`src/rtl/md_pkg.sv`:
```
// rtl/md_pkg.sv - shared op codes, FSM encoding, request record and defaults for md_arbiter
package md_pkg;

    localparam int TIMEOUT_DEF = 15;

    localparam logic [3:0] OP_NOP   = 4'd0;
    localparam logic [3:0] OP_MULT  = 4'd1;
    localparam logic [3:0] OP_MULTU = 4'd2;
    localparam logic [3:0] OP_DIV   = 4'd3;
    localparam logic [3:0] OP_DIVU  = 4'd4;
    localparam logic [3:0] OP_MTHI  = 4'd5;
    localparam logic [3:0] OP_MTLO  = 4'd6;
    localparam logic [3:0] OP_MFHI  = 4'd7;
    localparam logic [3:0] OP_MFLO  = 4'd8;

    localparam logic [1:0] ST_IDLE  = 2'd0;
    localparam logic [1:0] ST_ISSUE = 2'd1;
    localparam logic [1:0] ST_WAIT  = 2'd2;
    localparam logic [1:0] ST_RESP  = 2'd3;

    // Accepted request as held by the arbiter while it is in flight.
    typedef struct packed {
        logic [3:0]  op;
        logic [31:0] a;
        logic [31:0] b;
        logic        owner;
    } md_req_t;

    function automatic logic op_is_legal(input logic [3:0] op);
        return (op >= OP_MULT) && (op <= OP_MFLO);
    endfunction

    // Ops that make the unit go busy and must be waited on.
    function automatic logic op_uses_unit(input logic [3:0] op);
        return (op >= OP_MULT) && (op <= OP_DIVU);
    endfunction

endpackage

```
`src/rtl/md_rr_arb.sv`:
```
// rtl/md_rr_arb.sv - two-way round-robin grant with priority pointer
// Ports:
//   clk, reset   clock, asynchronous active-high reset (pointer -> requester 0)
//   req[1:0]     pending requests
//   advance      a grant was taken this cycle; pointer moves past the winner
//   grant[1:0]   one-hot (or zero) combinational grant
module md_rr_arb (
    input  logic       clk,
    input  logic       reset,
    input  logic [1:0] req,
    input  logic       advance,
    output logic [1:0] grant
);

    logic ptr_q;
    logic ptr_d;

    always_comb begin
        grant = req;
        if (req == 2'b11) begin
            grant = ptr_q ? 2'b10 : 2'b01;
        end
        ptr_d = ptr_q;
        // After any grant the other requester gets priority.
        if (advance) begin
            ptr_d = grant[0];
        end
    end

    always_ff @(posedge clk or posedge reset) begin
        if (reset) begin
            ptr_q <= 1'b0;
        end else begin
            ptr_q <= ptr_d;
        end
    end

endmodule

```
`src/rtl/md_arbiter.sv`:
```
// rtl/md_arbiter.sv - two-requester front end sharing one mult/div unit
// Ports:
//   clk, reset                        clock, asynchronous active-high reset
//   reqN_valid/op/a/b, reqN_ready     request handshake per requester (N = 0, 1)
//   reqN_done                         one-cycle completion pulse to the owner
//   rsp_hi, rsp_lo                    result captured when the response is formed
//   err                               sticky timeout flag
//   md_op, md_a, md_b                 one-cycle op issue to the unit (md_op 0 = no-op)
//   md_busy, md_hi, md_lo             unit status and HI/LO registers
module md_arbiter
    import md_pkg::*;
#(
    parameter int TIMEOUT = TIMEOUT_DEF
) (
    input  logic        clk,
    input  logic        reset,
    input  logic        req0_valid,
    input  logic [3:0]  req0_op,
    input  logic [31:0] req0_a,
    input  logic [31:0] req0_b,
    output logic        req0_ready,
    output logic        req0_done,
    input  logic        req1_valid,
    input  logic [3:0]  req1_op,
    input  logic [31:0] req1_a,
    input  logic [31:0] req1_b,
    output logic        req1_ready,
    output logic        req1_done,
    output logic [31:0] rsp_hi,
    output logic [31:0] rsp_lo,
    output logic        err,
    output logic [3:0]  md_op,
    output logic [31:0] md_a,
    output logic [31:0] md_b,
    input  logic        md_busy,
    input  logic [31:0] md_hi,
    input  logic [31:0] md_lo
);

    localparam int CW = $clog2(TIMEOUT + 1);

    logic [1:0]    state_q, state_d;
    md_req_t       cur_q, cur_d;
    logic [CW-1:0] cnt_q, cnt_d;
    logic          seen_busy_q, seen_busy_d;
    logic          err_q, err_d;
    logic [31:0]   rsp_hi_q, rsp_hi_d;
    logic [31:0]   rsp_lo_q, rsp_lo_d;

    logic [1:0] grant;
    logic       idle;
    logic       accept;

    // Reset also gates the combinational grant so nothing is accepted while it is held.
    assign idle   = (state_q == ST_IDLE) && !reset;
    assign accept = idle && (req0_valid || req1_valid);

    md_rr_arb u_rr_arb (
        .clk     (clk),
        .reset   (reset),
        .req     ({req1_valid, req0_valid}),
        .advance (accept),
        .grant   (grant)
    );

    always_comb begin
        state_d     = state_q;
        cur_d       = cur_q;
        cnt_d       = cnt_q;
        seen_busy_d = seen_busy_q;
        err_d       = err_q;
        rsp_hi_d    = rsp_hi_q;
        rsp_lo_d    = rsp_lo_q;

        case (state_q)
            ST_IDLE: begin
                if (accept) begin
                    cur_d.owner = grant[1];
                    cur_d.op    = grant[1] ? req1_op : req0_op;
                    cur_d.a     = grant[1] ? req1_a  : req0_a;
                    cur_d.b     = grant[1] ? req1_b  : req0_b;
                    state_d     = ST_ISSUE;
                end
            end
            ST_ISSUE: begin
                cnt_d       = '0;
                seen_busy_d = 1'b0;
                state_d     = op_uses_unit(cur_q.op) ? ST_WAIT : ST_RESP;
            end
            ST_WAIT: begin
                cnt_d = cnt_q + CW'(1);
                if (md_busy) begin
                    seen_busy_d = 1'b1;
                end
                // A normal finish on the last allowed cycle wins over the timeout.
                if (seen_busy_q && !md_busy) begin
                    state_d = ST_RESP;
                end else if (cnt_q == CW'(TIMEOUT - 1)) begin
                    state_d = ST_RESP;
                    err_d   = 1'b1;
                end
            end
            ST_RESP: begin
                state_d = ST_IDLE;
            end
            default: begin
                state_d = ST_IDLE;
            end
        endcase

        if ((state_q != ST_RESP) && (state_d == ST_RESP)) begin
            rsp_hi_d = md_hi;
            rsp_lo_d = md_lo;
        end
    end

    always_ff @(posedge clk or posedge reset) begin
        if (reset) begin
            state_q     <= ST_IDLE;
            cur_q       <= '0;
            cnt_q       <= '0;
            seen_busy_q <= 1'b0;
            err_q       <= 1'b0;
            rsp_hi_q    <= '0;
            rsp_lo_q    <= '0;
        end else begin
            state_q     <= state_d;
            cur_q       <= cur_d;
            cnt_q       <= cnt_d;
            seen_busy_q <= seen_busy_d;
            err_q       <= err_d;
            rsp_hi_q    <= rsp_hi_d;
            rsp_lo_q    <= rsp_lo_d;
        end
    end

    assign req0_ready = idle && grant[0];
    assign req1_ready = idle && grant[1];
    assign req0_done  = (state_q == ST_RESP) && !cur_q.owner;
    assign req1_done  = (state_q == ST_RESP) &&  cur_q.owner;
    assign rsp_hi     = rsp_hi_q;
    assign rsp_lo     = rsp_lo_q;
    assign err        = err_q;

    // Illegal ops pass through the FSM without touching the unit.
    assign md_op = ((state_q == ST_ISSUE) && op_is_legal(cur_q.op)) ? cur_q.op : OP_NOP;
    assign md_a  = cur_q.a;
    assign md_b  = cur_q.b;

endmodule

```
`config.mk`:
```
export PLATFORM = ihp-sg13g2
export DESIGN_NAME = md_arbiter
export DESIGN_NICKNAME = d
export VERILOG_FILES = /design/src/rtl/md_pkg.sv /design/src/rtl/md_rr_arb.sv /design/src/rtl/md_arbiter.sv
export SDC_FILE = /design/constraint.sdc
export NUM_CORES = 1
export LEC_CHECK = 0
export BUFFER_PORTS_ARGS = -buffer_cell sg13g2_buf_2
export CORE_MARGIN = 20
export CORE_UTILIZATION = 51
export DETAILED_ROUTE_END_ITERATION = 12
export PLACE_DENSITY = 0.95
export RECOVER_POWER = 50
export REMOVE_ABC_BUFFERS = 1
export SYNTH_ARGS = -nofsm -noshare
export SYNTH_HDL_FRONTEND = slang
export SYNTH_SLANG_ARGS = --single-unit
```
`constraint.sdc`:
```
create_clock -name clk -period 5.15 [get_ports clk]
set_input_delay 1.03 -clock clk [delete_from_list [all_inputs] [get_ports clk]]
set_output_delay 1.03 -clock clk [all_outputs]
set_load 0.05 [all_outputs]
```
==> impl_results.html, run 1 <==
<table>
<tr><th>Metric</th><th>Value</th></tr>
<tr><th colspan="2">Layout</th></tr>
<tr><td>Diodes inserted</td><td>0</td></tr>
<tr><td>Core utilization of the finished layout</td><td>0.686</td></tr>
<tr><td>Most frequent cells in the layout</td><td>sg13g2_buf_2 (237), sg13g2_mux2_1 (195), sg13g2_buf_1 (158), sg13g2_dfrbpq_1 (142), sg13g2_buf_8 (33)</td></tr>
<tr><td>Area growth from synthesis to layout</td><td>30.9%</td></tr>
<tr><td>Final net count</td><td>1055</td></tr>
<tr><td>Fraction of layout cells with a size suffix above 1</td><td>0.342</td></tr>
<tr><td>Combined flip-flop and latch cell area</td><td>0.00696 mm2</td></tr>
<tr><td>Fillers</td><td>1008</td></tr>
<tr><td>Final std cell area, no fill</td><td>0.0160 mm2</td></tr>
<tr><td>Area of combinational cells with multiple inputs</td><td>0.00415 mm2</td></tr>
<tr><td>Most common library cell in the layout ignoring fill and taps</td><td>sg13g2_buf_2</td></tr>
<tr><th colspan="2">Critical path</th></tr>
<tr><td>Type of origin of the critical path</td><td>input pin</td></tr>
<tr><td>Worst path max stage delay</td><td>0.34 ns</td></tr>
<tr><td>Critical path cell sequence</td><td>buf_2 &gt; inv_1 &gt; o21ai_1 &gt; nor4_2 &gt; buf_2</td></tr>
<tr><td>Worst path bufs/invs</td><td>3</td></tr>
<tr><td>Data required time at the worst endpoint</td><td>4.12 ns</td></tr>
<tr><td>Cell type group with the largest total delay on the critical path</td><td>compound AO/OA/AOI/OAI gates</td></tr>
<tr><td>Slowest cell on crit path</td><td>sg13g2_o21ai_1</td></tr>
<tr><td>Worst reg2reg path depth</td><td>9</td></tr>
<tr><td>Setup crit end kind</td><td>primary output</td></tr>
<tr><td>Cell occurring most often along the worst timing path</td><td>sg13g2_buf_2</td></tr>
<tr><td>Category of the critical setup timing path</td><td>in -&gt; out</td></tr>
<tr><td>Critical path arrival</td><td>1.73 ns</td></tr>
<tr><td>CP max FO</td><td>7</td></tr>
<tr><td>Logic depth of the worst setup path including buffers</td><td>5</td></tr>
<tr><th colspan="2">Synth</th></tr>
<tr><td>Post-synthesis compound-gate area fraction</td><td>0.0111</td></tr>
<tr><td>Largest family of logic cells by synthesized area</td><td>multiplexers</td></tr>
<tr><td>Sequential-to-total area share from yosys stat</td><td>0.568</td></tr>
<tr><td>Simple-gate portion of the synthesized area</td><td>0.0314</td></tr>
<tr><td>Multiplexer fraction of the synthesized cell area</td><td>0.297</td></tr>
<tr><td>Number of distinct standard cells referenced by the synthesized netlist</td><td>29</td></tr>
<tr><td>Number of register bits inferred by synthesis</td><td>142</td></tr>
<tr><td>Mean Syn Cell Area</td><td>24.7 um2</td></tr>
<tr><td>Top flip-flop cell by instance count after synthesis</td><td>sg13g2_dfrbpq_1</td></tr>
<tr><td>Synthesized cell area</td><td>0.0122 mm2</td></tr>
<tr><td>Post-synthesis xor/xnor area fraction</td><td>0</td></tr>
<tr><td>Cells after Synth</td><td>496</td></tr>
<tr><td>Number of warning messages in the yosys log</td><td>1</td></tr>
<tr><th colspan="2">Global route</th></tr>
<tr><td>Global-route congestion overflow total</td><td>0</td></tr>
<tr><td>Maximum number of pins on one net before global-route repair</td><td>17</td></tr>
<tr><td>Wire length of the first global-routing pass</td><td>44.5 mm</td></tr>
<tr><td>Antenna violations before repair</td><td>0</td></tr>
<tr><td>Number of global-route vias before repair</td><td>5459</td></tr>
<tr><td>Global-route total usage across every layer</td><td>0.106</td></tr>
<tr><th colspan="2">Clock network</th></tr>
<tr><td>Resized Gates After CTS</td><td>0</td></tr>
<tr><td>Clock Root Buffer</td><td>sg13g2_buf_8</td></tr>
<tr><td>Post-CTS Setup Bufs</td><td>0</td></tr>
<tr><td>TritonCTS sink count</td><td>142</td></tr>
<tr><td>Clock Latency Late Sink</td><td>0.36 ns</td></tr>
<tr><td>Clock tree from TritonCTS</td><td>done</td></tr>
<tr><td>Longest Clk Path Bufs</td><td>3</td></tr>
<tr><td>Hold buffer count at CTS</td><td>0</td></tr>
<tr><td>Level count of the clock H-tree</td><td>5</td></tr>
<tr><td>Total clock buffers created by CTS</td><td>49</td></tr>
<tr><td>Clock slew at the register clock pins of the worst setup and hold paths</td><td>0.02 ns</td></tr>
<tr><th colspan="2">Outcome</th></tr>
<tr><td>Violated checks</td><td>max-fanout violations</td></tr>
<tr><td>Run status</td><td>finished with violations</td></tr>
<tr><th colspan="2">STA</th></tr>
<tr><td>Setup skew after layout</td><td>0.00964 ns</td></tr>
<tr><td>Final critical path time including I/O delays and setup</td><td>2.76 ns</td></tr>
<tr><td>RSZ-0062 raised after global routing</td><td>no</td></tr>
<tr><td>Fmax</td><td>363 MHz</td></tr>
<tr><td>Normalized max-slew margin</td><td>0.772</td></tr>
<tr><td>Transition time at the pin with the least slew margin</td><td>0.571 ns</td></tr>
<tr><td>Final Hold Fails</td><td>0</td></tr>
<tr><td>Final critical-path share of the clock period</td><td>0.536</td></tr>
<tr><td>Pins over their fanout limit</td><td>1</td></tr>
<tr><td>Number of pins exceeding their max-slew limit in the final report</td><td>0</td></tr>
<tr><td>Setup violators final</td><td>0</td></tr>
<tr><th colspan="2">Die</th></tr>
<tr><td>Initial core utilization</td><td>0.524</td></tr>
<tr><td>Vertical die dimension</td><td>195 um</td></tr>
<tr><td>DIE AREA</td><td>0.0380 mm2</td></tr>
<tr><td>Core region area</td><td>0.0234 mm2</td></tr>
<tr><td>Number of core rows</td><td>40</td></tr>
<tr><td>I/O pins</td><td>342</td></tr>
<tr><td>Number of tap cells inserted</td><td>0</td></tr>
<tr><td>Die outline width</td><td>195 um</td></tr>
<tr><th colspan="2">Drt</th></tr>
<tr><td>Per-cell routed wire length</td><td>35.3 um</td></tr>
<tr><td>Via count normalized by instance count</td><td>5.60</td></tr>
<tr><td>Number of remaining DRC errors</td><td>0</td></tr>
<tr><td>Routed Wire Length</td><td>30.4 mm</td></tr>
<tr><td>DRT Pass-1 Iters</td><td>6</td></tr>
<tr><td>Via count</td><td>4828</td></tr>
<tr><td>Initial DRC Count</td><td>183</td></tr>
<tr><td>Antenna-violating nets left</td><td>0</td></tr>
<tr><th colspan="2">Placed design</th></tr>
<tr><td>DP Wirelength</td><td>24.0 mm</td></tr>
<tr><td>Count of input and output buffers</td><td>341</td></tr>
<tr><td>Routability cong.</td><td>0.676</td></tr>
<tr><td>Total placed instance area</td><td>0.0146 mm2</td></tr>
<tr><th colspan="2">Job</th></tr>
<tr><td>Max cap viols</td><td>0</td></tr>
<tr><th colspan="2">Power</th></tr>
<tr><td>Lkg Pwr</td><td>611 nW</td></tr>
<tr><td>Pwr per Cell Area</td><td>367 mW/mm2</td></tr>
<tr><td>Max rail drop VDD</td><td>4.35 mV</td></tr>
<tr><th colspan="2">Hold path</th></tr>
<tr><td>Hold Path Class</td><td>reg -&gt; reg</td></tr>
<tr><td>Hold-critical path depth</td><td>1</td></tr>
</table>
[report_power, final]
| group | total [W] | switching [W] | internal (W) |
|---|---|---|---|
| combinational | 0.00208 | 0.00135 | 0.000738 |
| clock | 0.00134 | 0.000410 | 0.000928 |
| sequential | 0.00246 | 0.000204 | 0.00226 |
| total | 0.00588 | 0.00196 | 0.00392 |
[final cells by class]
class / count / share of cell area
Sequential cell: 142 / 0.434
Clock buffer: 49 / 0.0938
Timing Repair Buffer: 395 / 0.206
Multi-Input combinational cell: 253 / 0.259
Inverter: 9 / 0.00306
Clock inverter: 14 / 0.00475
[registers in the layout (all words and copies together), names as in the netlist]
signal          cells
md_a               32
md_b               32
rsp_hi             32
rsp_lo             32
cur_q               5
cnt_q               4
state_q             2
err                 1
seen_busy_q         1
u_rr_arb.ptr_q      1
[path summary, 6_finish.rpt]
kind	startpoint	end	slack, ns
min in group asynchronous	reset	cur_q[68]	1.08
min	err	err	0.28
max in group asynchronous	reset	md_a[26]	2.94
max	req0_valid	req1_ready	2.39
max reg2reg	state_q[0]	rsp_hi[9]	3.05
min reg2reg	err	err	0.28
[synthesized netlist by cell type, types with 3 or more instances]
cell type        count  area (um2)
sg13g2_mux2_1      195        3540
sg13g2_nand3_1       4        36.3
sg13g2_inv_1         9        49.0
sg13g2_nor2_1        3        21.8
sg13g2_a21oi_1       3        27.2
sg13g2_mux2_2        5        99.8
sg13g2_nand2_1      10        72.6
sg13g2_nand2b_1      3        27.2
sg13g2_buf_2         7        63.5
sg13g2_a22oi_1       3        32.5
sg13g2_nor3_1        4        36.3
sg13g2_buf_4        10         145
sg13g2_and2_1        3        27.2
sg13g2_buf_16        7         318
sg13g2_o21ai_1       7        63.5
sg13g2_dfrbpq_1    142        6960
sg13g2_buf_8         4        94.3
sg13g2_buf_1        64         464
[kinds of logic (layout without fill, tap and decap cells)]
logic type,after synthesis,after routing
flip-flops,142,142
AO/OA/AOI/OAI,14,14
multiplexers,200,200
AND/OR/NAND/NOR,39,39
buffers and inverters,101,467
[worst reg2reg max path, stage delays in order (launching register included)]
cell,delay [ns]
sg13g2_dfrbpq_1,0.21
sg13g2_buf_1,0.15
sg13g2_inv_1,0.13
sg13g2_nor2_1,0.06
sg13g2_a22oi_1,0.32
sg13g2_buf_1,0.23
sg13g2_buf_1,0.22
sg13g2_buf_1,0.24
sg13g2_buf_1,0.22
sg13g2_mux2_1,0.21
[metal layers]
layer	vias to the layer above	wire length [um]	track usage
Metal5	-	0	0
Metal2	2276	14300	0.227
Metal1	2507	-	-
Metal3	43	16000	0.198
Metal4	2	181	0.000698
[metrics by stage]
step	total power [W]	setup WS (ns)	instances	setup TNS (ns)	hold slack (ns)
after floorplan	0.00421	-0.0489	404	-0.0489	0.273
after global placement	0.00458	2.37	799	0	0.272
after detailed placement	0.00462	2.34	799	0	0.278
after CTS	0.00599	2.38	862	0	0.285
after global routing	0.00609	2.32	862	0	0.304
final	0.00588	2.39	862	0	0.283
Power figures use the tool's default switching activity.
==> run 2, diff against run 1 <==
--- a/config.mk
+++ b/config.mk
@@ -7,9 +7,9 @@
 export LEC_CHECK = 0
 export BUFFER_PORTS_ARGS = -buffer_cell sg13g2_buf_2
 export CORE_MARGIN = 20
-export CORE_UTILIZATION = 51
+export CORE_UTILIZATION = 49
 export DETAILED_ROUTE_END_ITERATION = 12
-export PLACE_DENSITY = 0.95
+export PLACE_DENSITY = 0.94
 export RECOVER_POWER = 50
 export REMOVE_ABC_BUFFERS = 1
 export SYNTH_ARGS = -nofsm -noshare
==> constraint.sdc (replaced) <==
create_clock -name clk -period 2.6 [get_ports clk]
set_input_delay 0.52 -clock clk [delete_from_list [all_inputs] [get_ports clk]]
set_output_delay 0.52 -clock clk [all_outputs]
set_load 0.05 [all_outputs]
==> run 2 against run 1 <==
Final area is 0.66% higher. Power is 97% higher. Clock skew is 0.0052 ns lower. Count of clock-buffer cells in the layout stayed put. Non-clock buffer count is 8 higher. Hold slack worse by 0.0014 ns. Die area is 3.2% higher. The run still ends with max-fanout violations unresolved.
==> impl_results.html, run 2 (synthesis gave the netlist of run 1 again) <==
<table>
<tr><th>Metric</th><th>Value</th></tr>
<tr><th colspan="2">Clock network</th></tr>
<tr><td>Clock tree from TritonCTS</td><td>done</td></tr>
<tr><td>Clock Root Buffer</td><td>sg13g2_buf_8</td></tr>
<tr><td>Longest Clk Path Bufs</td><td>3 (unchanged)</td></tr>
<tr><td>Hold buffer count at CTS</td><td>0 (unchanged)</td></tr>
<tr><td>Total clock buffers created by CTS</td><td>49 (unchanged)</td></tr>
<tr><td>Level count of the clock H-tree</td><td>5 (unchanged)</td></tr>
<tr><td>Clock Latency Late Sink</td><td>0.36 ns (about the same)</td></tr>
<tr><td>TritonCTS sink count</td><td>142 (unchanged)</td></tr>
<tr><td>Clock slew at the register clock pins of the worst setup and hold paths</td><td>0.02 ns (about the same)</td></tr>
<tr><td>Post-CTS Setup Bufs</td><td>0 (unchanged)</td></tr>
<tr><td>Resized Gates After CTS</td><td>0 (unchanged)</td></tr>
<tr><th colspan="2">Critical path</th></tr>
<tr><td>Critical path cell sequence</td><td>buf_1 &gt; nand2_1 &gt; nor4_1 &gt; buf_2</td></tr>
<tr><td>CP max FO</td><td>8 (+1)</td></tr>
<tr><td>Worst path max stage delay</td><td>0.26 ns (-0.08 ns)</td></tr>
<tr><td>Data required time at the worst endpoint</td><td>2.08 ns (-2.04 ns)</td></tr>
<tr><td>Cell type group with the largest total delay on the critical path</td><td>buffers and inverters</td></tr>
<tr><td>Slowest cell on crit path</td><td>sg13g2_dfrbpq_1</td></tr>
<tr><td>Type of origin of the critical path</td><td>flip-flop</td></tr>
<tr><td>Setup crit end kind</td><td>primary output</td></tr>
<tr><td>R2R Setup Slk</td><td>0.94 ns (-2.11 ns)</td></tr>
<tr><td>Critical path arrival</td><td>1.32 ns (-0.41 ns)</td></tr>
<tr><td>Category of the critical setup timing path</td><td>reg -&gt; out</td></tr>
<tr><td>Worst path bufs/invs</td><td>2 (-1)</td></tr>
<tr><th colspan="2">Die</th></tr>
<tr><td>Core region area</td><td>0.0245 mm2 (+4.7%)</td></tr>
<tr><td>Number of tap cells inserted</td><td>0 (unchanged)</td></tr>
<tr><td>Vertical die dimension</td><td>198 um (+1.6%)</td></tr>
<tr><td>I/O pins</td><td>342 (unchanged)</td></tr>
<tr><td>DIE AREA</td><td>0.0392 mm2 (+3.2%)</td></tr>
<tr><td>Number of core rows</td><td>41 (+2.5%)</td></tr>
<tr><td>Initial core utilization</td><td>0.500 (-0.0237)</td></tr>
<tr><td>Die outline width</td><td>198 um (+1.6%)</td></tr>
<tr><th colspan="2">Outcome</th></tr>
<tr><td>Run status</td><td>finished with violations</td></tr>
<tr><td>Violated checks</td><td>max-fanout violations</td></tr>
<tr><th colspan="2">Drt</th></tr>
<tr><td>Number of remaining DRC errors</td><td>0 (unchanged)</td></tr>
<tr><td>Antenna-violating nets left</td><td>0 (unchanged)</td></tr>
<tr><td>Routed Wire Length</td><td>29.1 mm (-4.3%)</td></tr>
<tr><td>Via count</td><td>4755 (-1.5%)</td></tr>
<tr><td>Per-cell routed wire length</td><td>33.5 um (-5.2%)</td></tr>
<tr><td>Initial DRC Count</td><td>196 (+7.1%)</td></tr>
<tr><td>DRT Pass-1 Iters</td><td>4 (-2)</td></tr>
<tr><td>Via count normalized by instance count</td><td>5.47 (-2.4%)</td></tr>
<tr><th colspan="2">Layout</th></tr>
<tr><td>Area growth from synthesis to layout</td><td>31.8%</td></tr>
<tr><td>Final std cells w/o fill</td><td>870 (+0.93%)</td></tr>
<tr><td>Area of combinational cells with multiple inputs</td><td>0.00415 mm2 (about the same)</td></tr>
<tr><td>Core utilization of the finished layout</td><td>0.659 (-0.0267)</td></tr>
<tr><td>Fillers</td><td>1091 (+8.2%)</td></tr>
<tr><td>Combined flip-flop and latch cell area</td><td>0.00696 mm2 (unchanged)</td></tr>
<tr><td>Most frequent cells in the layout</td><td>sg13g2_buf_2 (257), sg13g2_mux2_1 (195), sg13g2_buf_1 (144), sg13g2_dfrbpq_1 (142), sg13g2_buf_8 (33)</td></tr>
<tr><td>Diodes inserted</td><td>0 (unchanged)</td></tr>
<tr><td>Final net count</td><td>1063 (+0.76%)</td></tr>
<tr><td>Final std cell area, no fill</td><td>0.0161 mm2 (+0.66%)</td></tr>
<tr><td>Most common library cell in the layout ignoring fill and taps</td><td>sg13g2_buf_2</td></tr>
<tr><td>Fraction of layout cells with a size suffix above 1</td><td>0.363 (+0.0210)</td></tr>
<tr><th colspan="2">STA</th></tr>
<tr><td>Fmax</td><td>542 MHz</td></tr>
<tr><td>Transition time at the pin with the least slew margin</td><td>0.454 ns (-0.117 ns)</td></tr>
<tr><td>RSZ-0062 raised after global routing</td><td>no</td></tr>
<tr><td>Number of pins exceeding their max-slew limit in the final report</td><td>0 (unchanged)</td></tr>
<tr><td>Setup skew after layout</td><td>0.00439 ns (-0.00525 ns)</td></tr>
<tr><td>Minimum setup slack in the final design</td><td>0.756 ns (-1.64 ns)</td></tr>
<tr><td>Final Hold Fails</td><td>0 (unchanged)</td></tr>
<tr><td>Setup TNS Final</td><td>0 ns (unchanged)</td></tr>
<tr><td>Normalized max-slew margin</td><td>0.819 (+0.0466)</td></tr>
<tr><td>Final critical path time including I/O delays and setup</td><td>1.84 ns</td></tr>
<tr><td>Setup violators final</td><td>0 (unchanged)</td></tr>
<tr><td>Pins over their fanout limit</td><td>1 (unchanged)</td></tr>
<tr><td>Final critical-path share of the clock period</td><td>0.709</td></tr>
<tr><th colspan="2">Job</th></tr>
<tr><td>Max cap viols</td><td>0 (unchanged)</td></tr>
<tr><th colspan="2">Placed design</th></tr>
<tr><td>Count of input and output buffers</td><td>341 (unchanged)</td></tr>
<tr><td>Number of placed instances, taps included</td><td>807 (+1.0%)</td></tr>
<tr><td>Routability cong.</td><td>0.653 (-3.4%)</td></tr>
<tr><td>Total placed instance area</td><td>0.0147 mm2 (+0.58%)</td></tr>
<tr><td>Pre-CTS setup slack</td><td>0.678 ns (-1.66 ns)</td></tr>
<tr><td>DP Wirelength</td><td>23.9 mm (-0.24%)</td></tr>
<tr><th colspan="2">Global route</th></tr>
<tr><td>Antenna violations before repair</td><td>0 (unchanged)</td></tr>
<tr><td>Wire length of the first global-routing pass</td><td>41.6 mm (-6.7%)</td></tr>
<tr><td>Global-route total usage across every layer</td><td>0.0970 (-0.00876)</td></tr>
<tr><td>Maximum number of pins on one net before global-route repair</td><td>17 (unchanged)</td></tr>
<tr><td>Global-route congestion overflow total</td><td>0 (unchanged)</td></tr>
<tr><td>Number of global-route vias before repair</td><td>5337 (-2.2%)</td></tr>
<tr><th colspan="2">Power</th></tr>
<tr><td>Lkg Pwr</td><td>676 nW (+11%)</td></tr>
<tr><td>Max rail drop VDD</td><td>6.62 mV (+52%)</td></tr>
<tr><td>Pwr per Cell Area</td><td>718 mW/mm2 (+96%)</td></tr>
<tr><th colspan="2">Hold path</th></tr>
<tr><td>Hold Path Class</td><td>reg -&gt; reg</td></tr>
</table>
[run 2: cell count changes in the layout (fill, tap and decap cells not counted)]
cell,previous run,this run
sg13g2_buf_2,237,257
sg13g2_buf_4,0,2
sg13g2_buf_1,158,144
sg13g2_nor2b_1,0,1
sg13g2_nor2b_2,1,0
[run 2: worst paths after layout]
check / startpoint / cells past startpoint / endpoint
hold / removal: err / 1 / err
max in group asynchronous: reset / 5 / rsp_hi[26]
setup reg to reg: cnt_q[0] / 6 / rsp_hi[30]
setup / recovery: state_q[0] / 4 / md_op[3]
min in group asynchronous: reset / 2 / md_b[30]
hold reg to reg: err / 1 / err
[run 2: metrics by stage]
step / power (W) / hold slack, ns
final: 0.0116 / 0.282
after global routing: 0.0120 / 0.300
after CTS: 0.0118 / 0.282
after detailed placement: 0.00917 / 0.275
after global placement: 0.00909 / 0.273
after floorplan: 0.00835 / 0.273
[run 2: power breakdown]
part	switching (W)	total, W	internal, W
logic	0.00262	0.00412	0.00150
clock network	0.000766	0.00260	0.00184
registers	0.000382	0.00486	0.00447
[run 2: final cells by class]
class,instances,share of cell area
Timing Repair Buffer,403,0.211
Inverter,9,0.00304
Clock buffer,49,0.0932
Multi-Input combinational cell,253,0.257
Sequential cell,142,0.431
Clock inverter,14,0.00472
[run 2: layer usage]
metal,share of wire,up-vias,global-route usage,wire length [um]
Metal3,0.50,49,0.173,14500
Metal1,-,2527,-,-
Metal2,0.49,2179,0.219,14200
Metal5,0,-,0,0
Metal4,0.014,0,0,402
==> run 3, diff against run 2 <==
--- a/config.mk
+++ b/config.mk
@@ -7,9 +7,9 @@
 export LEC_CHECK = 0
 export BUFFER_PORTS_ARGS = -buffer_cell sg13g2_buf_2
 export CORE_MARGIN = 20
-export CORE_UTILIZATION = 49
+export CORE_UTILIZATION = 44
 export DETAILED_ROUTE_END_ITERATION = 12
-export PLACE_DENSITY = 0.94
+export PLACE_DENSITY = 0.9
 export RECOVER_POWER = 50
 export REMOVE_ABC_BUFFERS = 1
 export SYNTH_ARGS = -nofsm -noshare
==> constraint.sdc (replaced) <==
create_clock -name clk -period 1.5 [get_ports clk]
set_input_delay 0.3 -clock clk [delete_from_list [all_inputs] [get_ports clk]]
set_output_delay 0.3 -clock clk [all_outputs]
set_load 0.05 [all_outputs]
==> run 3 against run 2 <==
The flow still finishes with violations (max-fanout violations). Power is 75% higher. Sequential share of layout area fell by 0.65 points. Die area up 9.0%. Utilization decreased by 5.4 points. Register-to-register slack lost 0.82 ns. Final area up 1.6%. Count of clock-buffer cells in the layout is the same. Via count rose by 0.93%. Clock power increased by 75%. Setup slack worse by 0.68 ns. Sequential power is 74% higher. Critical endpoint unchanged. Largest cell class unchanged.
==> impl_results.html, run 3 (synthesis gave the netlist of run 1 again) <==
<table>
<tr><th>Metric</th><th>Value</th></tr>
<tr><th colspan="2">Outcome</th></tr>
<tr><td>Run status</td><td>finished with violations</td></tr>
<tr><td>Violated checks</td><td>max-fanout violations</td></tr>
<tr><th colspan="2">Layout</th></tr>
<tr><td>Most common library cell in the layout ignoring fill and taps</td><td>sg13g2_buf_2</td></tr>
<tr><td>Diodes inserted</td><td>0 (unchanged)</td></tr>
<tr><td>Fraction of layout cells with a size suffix above 1</td><td>0.416 (+0.0527)</td></tr>
<tr><td>Combined flip-flop and latch cell area</td><td>0.00696 mm2 (about the same)</td></tr>
<tr><td>Area of combinational cells with multiple inputs</td><td>0.00417 mm2 (+0.61%)</td></tr>
<tr><td>Final std cells w/o fill</td><td>880 (+1.1%)</td></tr>
<tr><td>Final std cell area, no fill</td><td>0.0164 mm2 (+1.6%)</td></tr>
<tr><td>Fillers</td><td>1323 (+21%)</td></tr>
<tr><td>Most frequent cells in the layout</td><td>sg13g2_buf_2 (295), sg13g2_mux2_1 (195), sg13g2_dfrbpq_1 (140), sg13g2_buf_1 (111), sg13g2_buf_8 (38)</td></tr>
<tr><td>Area growth from synthesis to layout</td><td>33.8%</td></tr>
<tr><td>Final net count</td><td>1073 (+0.94%)</td></tr>
<tr><th colspan="2">STA</th></tr>
<tr><td>Minimum setup slack in the final design</td><td>0.0772 ns (-0.679 ns)</td></tr>
<tr><td>Setup skew after layout</td><td>0.00654 ns (+0.00215 ns)</td></tr>
<tr><td>Final critical path time including I/O delays and setup</td><td>1.42 ns</td></tr>
<tr><td>Final Hold Fails</td><td>0 (unchanged)</td></tr>
<tr><td>Normalized max-slew margin</td><td>0.898 (+0.0792)</td></tr>
<tr><td>Final critical-path share of the clock period</td><td>0.949</td></tr>
<tr><td>Pins over their fanout limit</td><td>1 (unchanged)</td></tr>
<tr><td>Number of pins exceeding their max-slew limit in the final report</td><td>0 (unchanged)</td></tr>
<tr><td>Fmax</td><td>703 MHz</td></tr>
<tr><td>Setup violators final</td><td>0 (unchanged)</td></tr>
<tr><td>Transition time at the pin with the least slew margin</td><td>0.256 ns (-0.199 ns)</td></tr>
<tr><td>RSZ-0062 raised after global routing</td><td>no</td></tr>
<tr><td>Hold Worst Slack</td><td>0.119 ns (-0.162 ns)</td></tr>
<tr><th colspan="2">Power</th></tr>
<tr><td>Pwr per Cell Area</td><td>1240 mW/mm2 (+72%)</td></tr>
<tr><td>Lkg Pwr</td><td>816 nW (+21%)</td></tr>
<tr><td>Max rail drop VDD</td><td>13.1 mV (+98%)</td></tr>
<tr><td>Post-route total power</td><td>0.0203 W (+75%)</td></tr>
<tr><th colspan="2">Critical path</th></tr>
<tr><td>Critical path cell sequence</td><td>inv_2 &gt; nand2_2 &gt; nor4_2 &gt; buf_4</td></tr>
<tr><td>Type of origin of the critical path</td><td>flip-flop</td></tr>
<tr><td>CP max FO</td><td>8 (unchanged)</td></tr>
<tr><td>Data required time at the worst endpoint</td><td>1.20 ns (-0.88 ns)</td></tr>
<tr><td>Worst path max stage delay</td><td>0.22 ns (-0.04 ns)</td></tr>
<tr><td>Setup crit end kind</td><td>primary output</td></tr>
<tr><td>Slowest cell on crit path</td><td>sg13g2_dfrbpq_2</td></tr>
<tr><td>Category of the critical setup timing path</td><td>reg -&gt; out</td></tr>
<tr><td>Worst path bufs/invs</td><td>2 (unchanged)</td></tr>
<tr><td>Cell type group with the largest total delay on the critical path</td><td>simple AND/OR/NAND/NOR gates</td></tr>
<tr><td>Critical path arrival</td><td>1.12 ns (-0.20 ns)</td></tr>
<tr><th colspan="2">Die</th></tr>
<tr><td>Initial core utilization</td><td>0.452 (-0.0480)</td></tr>
<tr><td>DIE AREA</td><td>0.0428 mm2 (+9.0%)</td></tr>
<tr><td>Number of core rows</td><td>43 (+4.9%)</td></tr>
<tr><td>I/O pins</td><td>342 (unchanged)</td></tr>
<tr><td>Number of tap cells inserted</td><td>0 (unchanged)</td></tr>
<tr><td>Core region area</td><td>0.0271 mm2 (+11%)</td></tr>
<tr><td>Vertical die dimension</td><td>207 um (+4.4%)</td></tr>
<tr><td>Die outline width</td><td>207 um (+4.4%)</td></tr>
<tr><th colspan="2">Drt</th></tr>
<tr><td>Via count</td><td>4799 (+0.93%)</td></tr>
<tr><td>Routed Wire Length</td><td>29.2 mm (+0.38%)</td></tr>
<tr><td>Per-cell routed wire length</td><td>33.2 um (-0.76%)</td></tr>
<tr><td>Antenna-violating nets left</td><td>0 (unchanged)</td></tr>
<tr><td>Via count normalized by instance count</td><td>5.45 (-0.22%)</td></tr>
<tr><td>Number of remaining DRC errors</td><td>0 (unchanged)</td></tr>
<tr><td>DRT Pass-1 Iters</td><td>4 (unchanged)</td></tr>
<tr><td>Initial DRC Count</td><td>177 (-9.7%)</td></tr>
<tr><th colspan="2">Placed design</th></tr>
<tr><td>Routability cong.</td><td>0.631 (-3.4%)</td></tr>
<tr><td>Number of placed instances, taps included</td><td>817 (+1.2%)</td></tr>
<tr><td>DP Wirelength</td><td>23.8 mm (-0.38%)</td></tr>
<tr><td>Pre-CTS setup slack</td><td>0.0486 ns (-0.629 ns)</td></tr>
<tr><td>Total placed instance area</td><td>0.0149 mm2 (+1.3%)</td></tr>
<tr><td>Count of input and output buffers</td><td>341 (unchanged)</td></tr>
<tr><th colspan="2">Clock network</th></tr>
<tr><td>Total clock buffers created by CTS</td><td>49 (unchanged)</td></tr>
<tr><td>Clock Root Buffer</td><td>sg13g2_buf_8</td></tr>
<tr><td>Clock tree from TritonCTS</td><td>done</td></tr>
<tr><td>Post-CTS Setup Bufs</td><td>0 (unchanged)</td></tr>
<tr><td>Level count of the clock H-tree</td><td>5 (unchanged)</td></tr>
<tr><td>TritonCTS sink count</td><td>142 (unchanged)</td></tr>
<tr><td>Clock Latency Late Sink</td><td>0.37 ns (about the same)</td></tr>
<tr><td>Longest Clk Path Bufs</td><td>3 (unchanged)</td></tr>
<tr><td>Hold buffer count at CTS</td><td>0 (unchanged)</td></tr>
<tr><td>Clock slew at the register clock pins of the worst setup and hold paths</td><td>0.03 ns (about the same)</td></tr>
<tr><th colspan="2">Global route</th></tr>
<tr><td>Wire length of the first global-routing pass</td><td>41.7 mm (+0.26%)</td></tr>
<tr><td>Maximum number of pins on one net before global-route repair</td><td>17 (unchanged)</td></tr>
<tr><td>Global-route congestion overflow total</td><td>0 (unchanged)</td></tr>
<tr><td>Antenna violations before repair</td><td>0 (unchanged)</td></tr>
<tr><td>Number of global-route vias before repair</td><td>5378 (+0.77%)</td></tr>
<tr><td>Global-route total usage across every layer</td><td>0.0888 (-0.00818)</td></tr>
<tr><th colspan="2">Job</th></tr>
<tr><td>Max cap viols</td><td>0 (unchanged)</td></tr>
<tr><th colspan="2">Hold path</th></tr>
<tr><td>Hold Path Class</td><td>in -&gt; reg</td></tr>
</table>
## run 3: area by class of cell
type | instances | share of cell area
Multi-Input combinational cell | 253 | 0.255
Clock buffer | 49 | 0.0918
Sequential cell | 142 | 0.425
Clock inverter | 14 | 0.00465
Timing Repair Buffer | 413 | 0.221
Inverter | 9 | 0.00310
## run 3: report_power, final
| part | internal, W | switching, W |
|---|---|---|
| clock network | 0.00318 | 0.00135 |
| registers | 0.00776 | 0.000677 |
| logic | 0.00277 | 0.00453 |
| total | 0.0137 | 0.00656 |
## run 3: through the flow
stage,util,TNS [ns]
floorplan,-,-438.87
global placement,0.551,0
detailed placement,0.552,0
CTS,0.610,0
global route,0.606,0
finish,0.606,0
## run 3: final timing paths
path / depth (start not counted) / endpoint / slack, ns / start
max: 4 / md_op[3] / 0.08 / state_q[1]
max reg2reg: 7 / rsp_hi[4] / 0.12 / cur_q[65]
min reg2reg: 1 / err / 0.29 / err
max in group asynchronous: 5 / rsp_hi[11] / 0.57 / reset
min in group asynchronous: 3 / cnt_q[0] / 0.35 / reset
min: 3 / seen_busy_q / 0.12 / md_busy
## run 3: metal layers
metal | global-route usage | wire length [um]
Metal2 | 0.208 | 15000
Metal3 | 0.152 | 14000
Metal4 | 0.000840 | 232
Metal5 | 0 | 0
## run 3: timing repair
action / 4_1_cts / 5_1_grt
gates resized for setup: 3 / 6
gates cloned: 0 / 0
setup endpoints to repair: 4 / 13
## run 3: tightest hold or removal path: cells and delay by family
family | cells | cell delay (ns)
buffers and inverters | 2 | 0.09
AOI/OAI and AO/OA | 1 | 0.06
